### config.mk
export PLATFORM = ihp-sg13g2
export DESIGN_NAME = mx_int8_dequant_bf16
export DESIGN_NICKNAME = d
export VERILOG_FILES = /design/src/rtl/mx_int8_dequant_bf16.sv
export SDC_FILE = /design/constraint.sdc
export NUM_CORES = 1
export LEC_CHECK = 0
export BUFFER_PORTS_ARGS = -buffer_cell sg13g2_buf_2
export CORE_ASPECT_RATIO = 1.1
export CORE_UTILIZATION = 45
export DETAILED_ROUTE_END_ITERATION = 7
export PLACE_DENSITY_LB_ADDON = 0.08
export SLEW_MARGIN = 30
export SYNTH_ARGS = -nofsm -noshare
export SYNTH_HDL_FRONTEND = slang
export SYNTH_SLANG_ARGS = --single-unit
### constraint.sdc
create_clock -name clk_i -period 4.67 [get_ports clk_i]
set_input_delay 0.467 -clock clk_i [delete_from_list [all_inputs] [get_ports clk_i]]
set_output_delay 0.467 -clock clk_i [all_outputs]
set_load 0.005 [all_outputs]
### src/rtl/mx_int8_dequant_bf16.sv
// MXINT8 block decoder: latches one E8M0 scale + BLOCK_SIZE int8 elements, streams bf16 LANES per beat.
// First beat one cycle after accept; out_ready_i low freezes all outputs and keeps in_ready_o low.
module mx_int8_dequant_bf16 #(
  parameter int BLOCK_SIZE = 32,
  parameter int LANES      = 4
) (
  input  logic                    clk_i,
  input  logic                    rst_ni,
  input  logic                    in_valid_i,
  output logic                    in_ready_o,
  input  logic [7:0]              scale_i,
  input  logic [8*BLOCK_SIZE-1:0] elem_i,
  output logic                    out_valid_o,
  input  logic                    out_ready_i,
  output logic [16*LANES-1:0]     out_data_o,
  output logic                    out_last_o,
  output logic [LANES-1:0]        out_uflow_o,
  output logic [LANES-1:0]        out_oflow_o
);

  localparam int NBEATS = BLOCK_SIZE / LANES;
  localparam int CW     = (NBEATS > 1) ? $clog2(NBEATS) : 1;
  localparam logic [CW-1:0] LAST_BEAT = CW'(NBEATS - 1);

  typedef enum logic {ST_IDLE = 1'b0, ST_STREAM = 1'b1} state_t;

  state_t                  r_state, w_state_nxt;
  logic [CW-1:0]           r_cnt, w_cnt_nxt;
  logic [7:0]              r_scale, w_scale_nxt;
  logic [8*BLOCK_SIZE-1:0] r_elem, w_elem_nxt;
  logic                    r_out_valid, r_out_last;
  logic [16*LANES-1:0]     r_out_data, w_data_nxt;
  logic [LANES-1:0]        r_out_uflow, r_out_oflow, w_uflow_nxt, w_oflow_nxt;
  logic [17:0]             w_lane_nxt [LANES];
  logic                    w_out_fire, w_accept;

  // Result packing: {uflow, oflow, bf16}
  function automatic logic [17:0] f_cvt(input logic [7:0] s, input logic [7:0] e);
    logic [7:0]        m;
    logic [6:0]        mant;
    logic [2:0]        p;
    logic signed [9:0] ex;
    logic              sg;
    sg = e[7];
    m  = sg ? (8'd0 - e) : e;
    p  = 3'd0;
    for (int i = 0; i < 8; i++) begin
      if (m[i]) p = 3'(i);
    end
    mant = 7'(m << (3'd7 - p));
    ex   = $signed({2'b00, s}) + $signed({7'b0, p}) - 10'sd6;
    if (s == 8'hFF)          f_cvt = {2'b00, 16'h7FC0};
    else if (e == 8'd0)      f_cvt = 18'd0;
    else if (ex <= 10'sd0)   f_cvt = {2'b10, sg, 15'b0};
    else if (ex >= 10'sd255) f_cvt = {2'b01, sg, 8'hFF, 7'b0};
    else                     f_cvt = {2'b00, sg, ex[7:0], mant};
  endfunction

  assign w_out_fire = r_out_valid & out_ready_i;
  assign in_ready_o = (r_state == ST_IDLE) | (w_out_fire & r_out_last);
  assign w_accept   = in_valid_i & in_ready_o;

  always_comb begin
    w_state_nxt = r_state;
    w_cnt_nxt   = r_cnt;
    w_scale_nxt = r_scale;
    w_elem_nxt  = r_elem;
    if (w_accept) begin
      w_state_nxt = ST_STREAM;
      w_cnt_nxt   = '0;
      w_scale_nxt = scale_i;
      w_elem_nxt  = elem_i;
    end else if (r_state == ST_STREAM && w_out_fire) begin
      if (r_out_last) begin
        w_state_nxt = ST_IDLE;
        w_cnt_nxt   = '0;
      end else begin
        w_cnt_nxt = r_cnt + CW'(1);
      end
    end
  end

  // Outputs are computed from next-cycle block/counter so they register in step with the state.
  for (genvar j = 0; j < LANES; j++) begin : g_lane
    logic [7:0] w_e;
    assign w_e           = w_elem_nxt[8*(int'(w_cnt_nxt)*LANES + j) +: 8];
    assign w_lane_nxt[j] = f_cvt(w_scale_nxt, w_e);
  end

  always_comb begin
    w_data_nxt  = '0;
    w_uflow_nxt = '0;
    w_oflow_nxt = '0;
    for (int j = 0; j < LANES; j++) begin
      w_data_nxt[16*j +: 16] = w_lane_nxt[j][15:0];
      w_uflow_nxt[j]         = w_lane_nxt[j][17];
      w_oflow_nxt[j]         = w_lane_nxt[j][16];
    end
  end

  always_ff @(posedge clk_i or negedge rst_ni) begin
    if (!rst_ni) begin
      r_state     <= ST_IDLE;
      r_cnt       <= '0;
      r_scale     <= '0;
      r_elem      <= '0;
      r_out_valid <= 1'b0;
      r_out_last  <= 1'b0;
      r_out_data  <= '0;
      r_out_uflow <= '0;
      r_out_oflow <= '0;
    end else begin
      r_state     <= w_state_nxt;
      r_cnt       <= w_cnt_nxt;
      r_scale     <= w_scale_nxt;
      r_elem      <= w_elem_nxt;
      r_out_valid <= (w_state_nxt == ST_STREAM);
      r_out_last  <= (w_state_nxt == ST_STREAM) && (w_cnt_nxt == LAST_BEAT);
      r_out_data  <= w_data_nxt;
      r_out_uflow <= w_uflow_nxt;
      r_out_oflow <= w_oflow_nxt;
    end
  end

  assign out_valid_o = r_out_valid;
  assign out_last_o  = r_out_last;
  assign out_data_o  = r_out_data;
  assign out_uflow_o = r_out_uflow;
  assign out_oflow_o = r_out_oflow;

endmodule

==> flow_metrics.env, run 1 <==
export IMPL_outcome="completed"
export IMPL_start_kind="input pin"
export IMPL_critPathKind="in2reg"
export IMPL_fin_crit_ns=4.36
export IMPL_fin_nets=3838
export IMPL_fin_ws_ns=0.313
export IMPL_crit_required_ns=4.83
export IMPL_finish_utilization_pct=50.9
export IMPL_synthDistinctLibCells=40
export IMPL_grt_pass1_vias=24600
export IMPL_preCtsSetupSlack_ns=-0.291
export IMPL_cap_violations=0
export IMPL_reg2reg_depth=21
export IMPL_drv_fanout=0
export IMPL_worst_path_max_delay_cell="nor4_2"
export IMPL_cts_max_level=3
export IMPL_max_freq_mhz=230
export IMPL_taps=0
export IMPL_wl_microns=120000
export IMPL_cts_made_buffers=52
export IMPL_insertion_delay_ns=0.29
export IMPL_relSlewSlack_pct=77.5
export IMPL_tightest_slew_ns=0.564
export IMPL_nFillCells=5856
export IMPL_hold_depth=1
export IMPL_die_area_sq_um=122000
export IMPL_crit_path_cell_trace="buf_2 > nor2b_1 > buf_2 > buf_1 > buf_2 > buf_1 > buf_1 > buf_1 > nor3_1 > nor4_1 > nor3_1 > nor4_2 > buf_1 > nand2_1 > o21ai_1 > and3_1 > nor2_2 > buf_1 > buf_1 > mux2_1 > a22oi_1 > mux2_1 > a221oi_1 > o21ai_1"
export IMPL_grt_max_degree=9
export IMPL_num_vias=24200
export IMPL_syn_to_final_growth_pct=11.4
export IMPL_grt_pass1_wl_microns=178000
export IMPL_end_kind="flop"
export IMPL_start_util_pct=45.7
export IMPL_grt_usage_pct=12.5
export IMPL_wl_per_cell_microns=33.6
export IMPL_port_buffers=338
export IMPL_multi_input_area_sq_um=21600
export IMPL_ant_nets=0
export IMPL_place_hpwl_microns=98500
export IMPL_post_route_period_util_pct=93.3
export IMPL_yosysWarnings=1
export IMPL_seq_area_sq_um=16500
export IMPL_num_rows=86
export IMPL_first_pass_iters=5
export IMPL_mostFrequentLayoutCells="buf_1 (460), nor3_1 (405), buf_2 (378)"
export IMPL_drc=0
export IMPL_path_max_fanout=8
export IMPL_arrival_ns=4.52
export IMPL_grt_overflow_total=0
export IMPL_hold_buffers=0
export IMPL_clock_tree_buffer_depth=3
export IMPL_fin_cells=3575
export IMPL_critPathMaxStageDelay_ns=0.30
export IMPL_drive_above_1_share_pct=14.8
export IMPL_slew_violations=0
export IMPL_finalClockSkew_ns=0.00871
export IMPL_crit_path_frequent_cell="buf_1"
export IMPL_setup_viol=0
export IMPL_antenna_found_initial=0
export IMPL_syn_inst=3018
export IMPL_ys_seq_area_share_pct=37.2
export IMPL_drtIter0Drc=1672
export IMPL_core_sq_um=97200
export IMPL_final_common_cell="buf_1"
export IMPL_die_x_microns=335
export IMPL_cts_tree="done"
export IMPL_hold_path_class="reg2reg"
export IMPL_avgSynthCellArea_sq_um=14.7
export IMPL_yosys_register_bits=337
export IMPL_dp_cells=3496
export IMPL_cts_root_buf="buf_16"
export IMPL_diodes=0
export IMPL_finalWeightedCongestion=0.565
export IMPL_clock_sinks=337
export IMPL_num_io_pins=343
export IMPL_synth_area_sq_um=44400
export IMPL_grt_setup_unrepaired="false"
export IMPL_fp_dieH_microns=364
export IMPL_vias_per_cell=6.76
export IMPL_clk_pin_slew_worst_paths_ns=0.03
export IMPL_whs_ns=0.335
export IMPL_final_hold_viol_count=0
==> sequential cells by signal, indices dropped and copies added (netlist names) <==
| signal | cells |
|---|---|
| out_last_o | 1 |
| r_cnt | 3 |
| r_elem | 256 |
| out_oflow_o | 4 |
| out_uflow_o | 4 |
| out_data_o | 60 |
| out_valid_o | 1 |
| r_scale | 8 |
==> through the flow <==
step / instance area, sq um / TNS, ns
floorplan: 44400 / 0
global placement: 46600 / -0.479
detailed placement: 46600 / -2.46
CTS: 49200 / 0
global route: 49500 / 0
finish: 49500 / 0
==> timing repair <==
| item | in CTS | in global routing |
|---|---|---|
| endpoints found under the setup margin | 0 | 29 |
| resized for setup | 0 | 6 |
| setup buffers | 0 | 20 |
==> per-layer routing <==
| layer | up-vias | wire [microns] | global-route usage (%) | part of all wire, % |
|---|---|---|---|---|
| Metal2 | 11400 | 56300 | 28.1 | 47 |
| Metal4 | 9 | 3970 | 0.136 | 3.3 |
| Metal3 | 717 | 59800 | 22.2 | 50 |
| Metal1 | 12000 | - | - | - |
| Metal5 | - | 61 | 0 | 0.051 |
==> cell usage after synthesis, drive strengths merged <==
cell type | n | area share (%)
xnor2 | 47 | 1.5
o21ai | 105 | 2.1
nand3 | 43 | 0.88
a22oi | 25 | 0.61
nand2b | 13 | 0.27
dfrbpq | 337 | 37
a221oi | 160 | 5.2
tielo | 1 | 0.016
nand2 | 208 | 3.4
inv | 293 | 3.6
or2 | 134 | 2.7
nor2 | 134 | 2.2
or3 | 5 | 0.14
mux4 | 9 | 0.77
nand4 | 26 | 0.64
nor3 | 411 | 8.5
and4 | 8 | 0.26
nor2b | 20 | 0.41
and3 | 15 | 0.43
a21o | 153 | 4.4
xor2 | 4 | 0.13
nor4 | 189 | 5.9
mux2 | 48 | 2.0
or4 | 26 | 0.85
and2 | 35 | 0.72
a21oi | 202 | 4.2
nand3b | 7 | 0.20
buf | 360 | 11
==> critical path: cells and delay by family <==
| family | cells | cell delay [ns] |
|---|---|---|
| buf+inv | 10 | 1.75 |
| simple gates | 8 | 1.36 |
| compound gates | 4 | 0.60 |
| mux | 2 | 0.32 |
==> worst paths after layout <==
path | endpoint | slack [ns] | start
hold reg to reg | r_elem[46] | 0.34 | r_elem[46]
max in group asynchronous | r_elem[251] | 3.12 | rst_ni
setup reg to reg | out_data_o[52] | 0.33 | out_valid_o
setup / recovery | out_data_o[38] | 0.31 | in_valid_i
min in group asynchronous | r_elem[4] | 0.60 | rst_ni
hold / removal | r_elem[46] | 0.34 | r_elem[46]
==> kinds of logic after synthesis <==
kind of cell	synth area share (%)
AND/OR/NAND/NOR	27.6
buffers and inverters	14.3
AO/OA/AOI/OAI	16.5
flip-flops	37.2
multiplexers	2.73
XOR/XNOR	1.67
other	0.0163
==> final cells by class <==
| cell class | count | area share, % |
|---|---|---|
| clock buffers | 58 | 5.32 |
| repair buffers | 855 | 14.4 |
| inverters | 293 | 3.24 |
| clock inverters | 1 | 0.0110 |
| tie cells | 4 | 0.0587 |
| multi-input cells | 2027 | 43.6 |
| flip-flops and latches | 337 | 33.4 |
Power of run 1 is not shown: default switching activity piles up to over one toggle a cycle in this logic, so the estimate is an artifact.
==> inputs of run 2 (changes only) <==
--- a/config.mk
+++ b/config.mk
@@ -10,6 +10,7 @@
 export CORE_UTILIZATION = 45
 export DETAILED_ROUTE_END_ITERATION = 7
 export PLACE_DENSITY_LB_ADDON = 0.08
+export REMOVE_ABC_BUFFERS = 1
 export SLEW_MARGIN = 30
 export SYNTH_ARGS = -nofsm -noshare
 export SYNTH_HDL_FRONTEND = slang
==> flow_metrics.env, run 2 (synthesis gave the netlist of run 1 again) <==
export IMPL_critPathKind="in2reg"
export IMPL_grt_pass1_vias=24200
export IMPL_port_buffers=338
export IMPL_grt_setup_unrepaired="false"
export IMPL_cts_max_level=3
export IMPL_fp_dieH_microns=364
export IMPL_largest_reg_flops=256
export IMPL_cts_made_buffers=52
export IMPL_wl_metal2_microns=54500
export IMPL_path_max_fanout=8
export IMPL_preCtsSetupSlack_ns=-0.0529
export IMPL_start_util_pct=45.7
export IMPL_dp_cells=3484
export IMPL_outcome="completed"
export IMPL_grt_pass1_wl_microns=173000
export IMPL_finalWeightedCongestion=0.549
export IMPL_die_area_sq_um=122000
export IMPL_grt_max_degree=9
export IMPL_clock_sinks=337
export IMPL_num_rows=86
export IMPL_drive_above_1_share_pct=15.1
export IMPL_finalClockSkew_ns=0.00855
export IMPL_syn_to_final_growth_pct=11.0
export IMPL_slew_violations=0
export IMPL_cts_tree="done"
export IMPL_mostFrequentLayoutCells="buf_1 (422), nor3_1 (405), buf_2 (379)"
export IMPL_num_vias=23800
export IMPL_final_hold_viol_count=0
export IMPL_setup_viol=0
export IMPL_wl_microns=115000
export IMPL_fin_area_sq_um=49300
export IMPL_tightest_slew_ns=0.587
export IMPL_tns_ns=0
export IMPL_dr_wl_metal3_microns=55900
export IMPL_place_hpwl_microns=93500
export IMPL_drv_fanout=0
export IMPL_die_x_microns=335
export IMPL_fin_ws_ns=0.323
export IMPL_drtIter0Drc=1463
export IMPL_arrival_ns=4.49
export IMPL_max_freq_mhz=230
export IMPL_fin_cells=3544
export IMPL_taps=0
export IMPL_place_area_sq_um=46600
export IMPL_wl_per_cell_microns=32.4
export IMPL_crit_required_ns=4.81
export IMPL_drc=0
export IMPL_start_kind="input pin"
export IMPL_final_common_cell="buf_1"
export IMPL_ant_nets=0
export IMPL_clk_pin_slew_worst_paths_ns=0.02
export IMPL_antenna_found_initial=0
export IMPL_grt_overflow_total=0
export IMPL_largest_register="r_elem"
export IMPL_hold_path_class="reg2reg"
export IMPL_insertion_delay_ns=0.29
export IMPL_clock_tree_buffer_depth=3
export IMPL_relSlewSlack_pct=76.6
export IMPL_first_pass_iters=5
export IMPL_diodes=0
export IMPL_grt_usage_pct=12.0
export IMPL_fin_nets=3807
export IMPL_cap_violations=0
export IMPL_end_kind="flop"
export IMPL_hold_buffers=0
export IMPL_route_metal4_wl_microns=4510
export IMPL_fin_crit_ns=4.35
export IMPL_vias_per_cell=6.72
export IMPL_core_sq_um=97200
export IMPL_num_io_pins=343
export IMPL_post_route_period_util_pct=93.1
export IMPL_cts_root_buf="buf_16"
-- run 2: cell types whose count changed in the layout (fill, tap and decap cells not counted), sizes merged --
cell,previous run,this run
buf,913,882
-- run 2: metrics by stage --
step / hold slack [ns] / util (%)
after floorplan: 0.300 / -
after CTS: 0.306 / 50.7
after detailed placement: 0.331 / 48.0
final: 0.335 / 50.7
after global routing: 0.308 / 50.7
after global placement: 0.322 / 48.0
-- run 2: routing by layer --
layer   global-route usage (%)  up-vias  share of wire, %
Metal1                       -    11900                 -
Metal3                    20.9      741                49
Metal2                    27.5    11100                47
Metal5                       0        -             0.025
Metal4                   0.250        6               3.9
-- run 2: worst paths after layout --
path | startpoint | end | slack (ns) | cells past startpoint
worst max-delay path | out_ready_i | out_data_o[49] | 0.32 | 22
worst min-delay path | r_elem[110] | r_elem[110] | 0.34 | 1
worst max register to register | out_last_o | out_data_o[49] | 0.46 | 21
worst min register to register | r_elem[110] | r_elem[110] | 0.34 | 1
max in group asynchronous | rst_ni | r_elem[27] | 2.95 | 6
min in group asynchronous | rst_ni | r_elem[34] | 0.48 | 1
-- run 2: repair_timing --
action | 4_1_cts | 5_1_grt
gates resized for setup | 0 | 2
endpoints found under the setup margin | 0 | 26
setup buffers | 0 | 1
hold endpoints to repair | 0 | 0
-- run 2: final cells by class --
cell class,count,area [sq um]
clock buffer,58,2630
clock inverter,1,5.44
fill,5841,47900
inverter,293,1600
multi-input combinational,2027,21500
sequential,337,16500
tie,4,29.0
timing repair buffer,824,6960
-- run 2: worst max-delay path, stage by stage --
cell and delay, ns:
buf_2 0.11, nand2_1 0.36, a21oi_2 0.29, buf_2 0.24, buf_1 0.19, buf_1 0.23
buf_2 0.16, buf_1 0.17, nor2b_1 0.07, a21oi_1 0.15, inv_2 0.12, nor2_2 0.21
nand2_1 0.21, nor2_1 0.37, nand2_1 0.11, mux2_1 0.14, o21ai_1 0.07, xnor2_1 0.18
or4_1 0.19, nand4_1 0.14, buf_1 0.17, nor4_2 0.15
Power of run 2 is left out for the same reason.
==> inputs of run 3 (changes only) <==
--- a/config.mk
+++ b/config.mk
@@ -9,8 +9,6 @@
 export CORE_ASPECT_RATIO = 1.1
 export CORE_UTILIZATION = 45
 export DETAILED_ROUTE_END_ITERATION = 7
-export PLACE_DENSITY_LB_ADDON = 0.08
-export REMOVE_ABC_BUFFERS = 1
 export SLEW_MARGIN = 30
 export SYNTH_ARGS = -nofsm -noshare
 export SYNTH_HDL_FRONTEND = slang
==> flow_metrics.env, run 3 (synthesis gave the netlist of run 1 again) <==
export IMPL_outcome="completed"
export IMPL_num_io_pins=343
export IMPL_ant_nets=0
export IMPL_crit_required_ns=4.83
export IMPL_end_kind="flop"
export IMPL_reg2reg_from="out_last_o"
export IMPL_grt_overflow_total=0
export IMPL_die_area_sq_um=122000
export IMPL_grt_usage_pct=12.2
export IMPL_drive_above_1_share_pct=14.7
export IMPL_cts_max_level=3
export IMPL_tns_ns=0
export IMPL_num_rows=86
export IMPL_place_hpwl_microns=96700
export IMPL_whs_ns=0.320
export IMPL_hold_depth=1
export IMPL_relSlewSlack_pct=79.0
export IMPL_path_max_fanout=8
export IMPL_post_route_period_util_pct=92.3
export IMPL_start_util_pct=45.7
export IMPL_rrSetupSlack_ns=0.36
export IMPL_gr_usage_metal2_pct=27.8
export IMPL_grt_pass1_vias=24300
export IMPL_tightest_slew_ns=0.527
export IMPL_hold_buffers=0
export IMPL_largest_reg_flops=256
export IMPL_antenna_found_initial=2
export IMPL_hold_path_class="reg2reg"
export IMPL_arrival_ns=4.47
export IMPL_final_hold_viol_count=0
export IMPL_num_vias=24500
export IMPL_cap_violations=0
export IMPL_finalWeightedCongestion=0.582
export IMPL_fin_nets=3832
export IMPL_port_buffers=338
export IMPL_core_sq_um=97200
export IMPL_grtUsagemetal3_pct=21.1
export IMPL_reg2reg_to="out_data_o[37]"
export IMPL_max_freq_mhz=232
export IMPL_setup_viol=0
export IMPL_fp_dieH_microns=364
export IMPL_mostFrequentLayoutCells="buf_1 (456), nor3_1 (405), buf_2 (379)"
export IMPL_die_x_microns=335
export IMPL_first_pass_iters=5
export IMPL_crit_path_frequent_cell="buf_1"
export IMPL_wl_microns=117000
export IMPL_final_common_cell="buf_1"
export IMPL_holdCritStartpoint="r_cnt[1]"
export IMPL_worst_path_max_delay_cell="buf_1"
export IMPL_critPathMaxStageDelay_ns=0.21
export IMPL_nFillCells=5739
export IMPL_cts_root_buf="buf_16"
export IMPL_clock_tree_buffer_depth=3
export IMPL_critPathKind="in2reg"
export IMPL_slew_violations=0
export IMPL_drv_fanout=0
export IMPL_grt_setup_unrepaired="false"
export IMPL_clk_pin_slew_worst_paths_ns=0.03
export IMPL_taps=0
export IMPL_diodes=0
export IMPL_clock_sinks=337
export IMPL_start_kind="input pin"
export IMPL_vias_per_cell=6.86
export IMPL_largest_register="r_elem"
export IMPL_grt_max_degree=9
export IMPL_grt_pass1_wl_microns=175000
export IMPL_cts_tree="done"
export IMPL_grt_busiest_layer="Metal2"
export IMPL_finalClockSkew_ns=0.0135
export IMPL_cts_made_buffers=52
export IMPL_insertion_delay_ns=0.29
export IMPL_min_to="out_last_o"
export IMPL_grt_use_metal4_pct=0.518
export IMPL_wl_per_cell_microns=32.8
export IMPL_syn_to_final_growth_pct=11.2
export IMPL_drtIter0Drc=1825
export IMPL_fin_crit_ns=4.31
export IMPL_reg2reg_depth=26
export IMPL_drc=0
==> run 3: cell types whose count changed in the layout (fill, tap and decap cells not counted), sizes merged <==
cell / delta
buf: +25
==> run 3: layout make-up <==
class	instances	area, sq um	area share (%)
Clock buffer	58	2630	5.33
Clock inverter	1	5.44	0.0110
Inverter	293	1600	3.24
Multi-Input combinational cell	2027	21600	43.7
Sequential cell	337	16500	33.5
Tie cell	4	29.0	0.0588
Timing Repair Buffer	849	7020	14.2
==> run 3: timing repair <==
item / CTS / global route
resized for setup: 0 / 5
setup buffers: 3 / 22
pin swaps: 1 / 11
endpoints found under the setup margin: 7 / 37
==> run 3: per-layer routing <==
layer | vias up | wire (microns)
Metal2 | 11500 | 53700
Metal1 | 12000 | -
Metal5 | - | 82
Metal3 | 1033 | 56700
Metal4 | 12 | 6430
==> run 3: critical path: cells and delay by family <==
family	cells	cell delay, ns
AND/OR/NAND/NOR	10	1.06
AO/OA/AOI/OAI	3	0.32
buffers and inverters	14	2.20
multiplexers	1	0.20
XOR/XNOR	1	0.21
==> run 3: how the worst max path moves through the flow <==
stage / startpoint / end / slack [ns]
after floorplan: out_ready_i / out_data_o[20] / 1.28
after detailed placement: out_ready_i / out_data_o[4] / -0.18
after global routing: out_last_o / out_data_o[37] / 0.003
final: in_valid_i / out_data_o[37] / 0.36
after global placement: out_ready_i / out_data_o[35] / 0.13
after CTS: out_valid_o / out_data_o[38] / 0.08
==> run 3: per-stage QoR <==
stage	worst slack [ns]	area (sq um)	util, %	std cells
3_5_place_dp	-0.181	46500	47.8	3485
3_3_place_gp	0.128	46500	47.8	3485
6_report	0.360	49400	50.8	3569
5_1_grt	0.00273	49400	50.8	3569
4_1_cts	0.0833	49100	50.5	3547
2_1_floorplan	1.28	44400	-	3021
Power of run 3 is left out for the same reason.
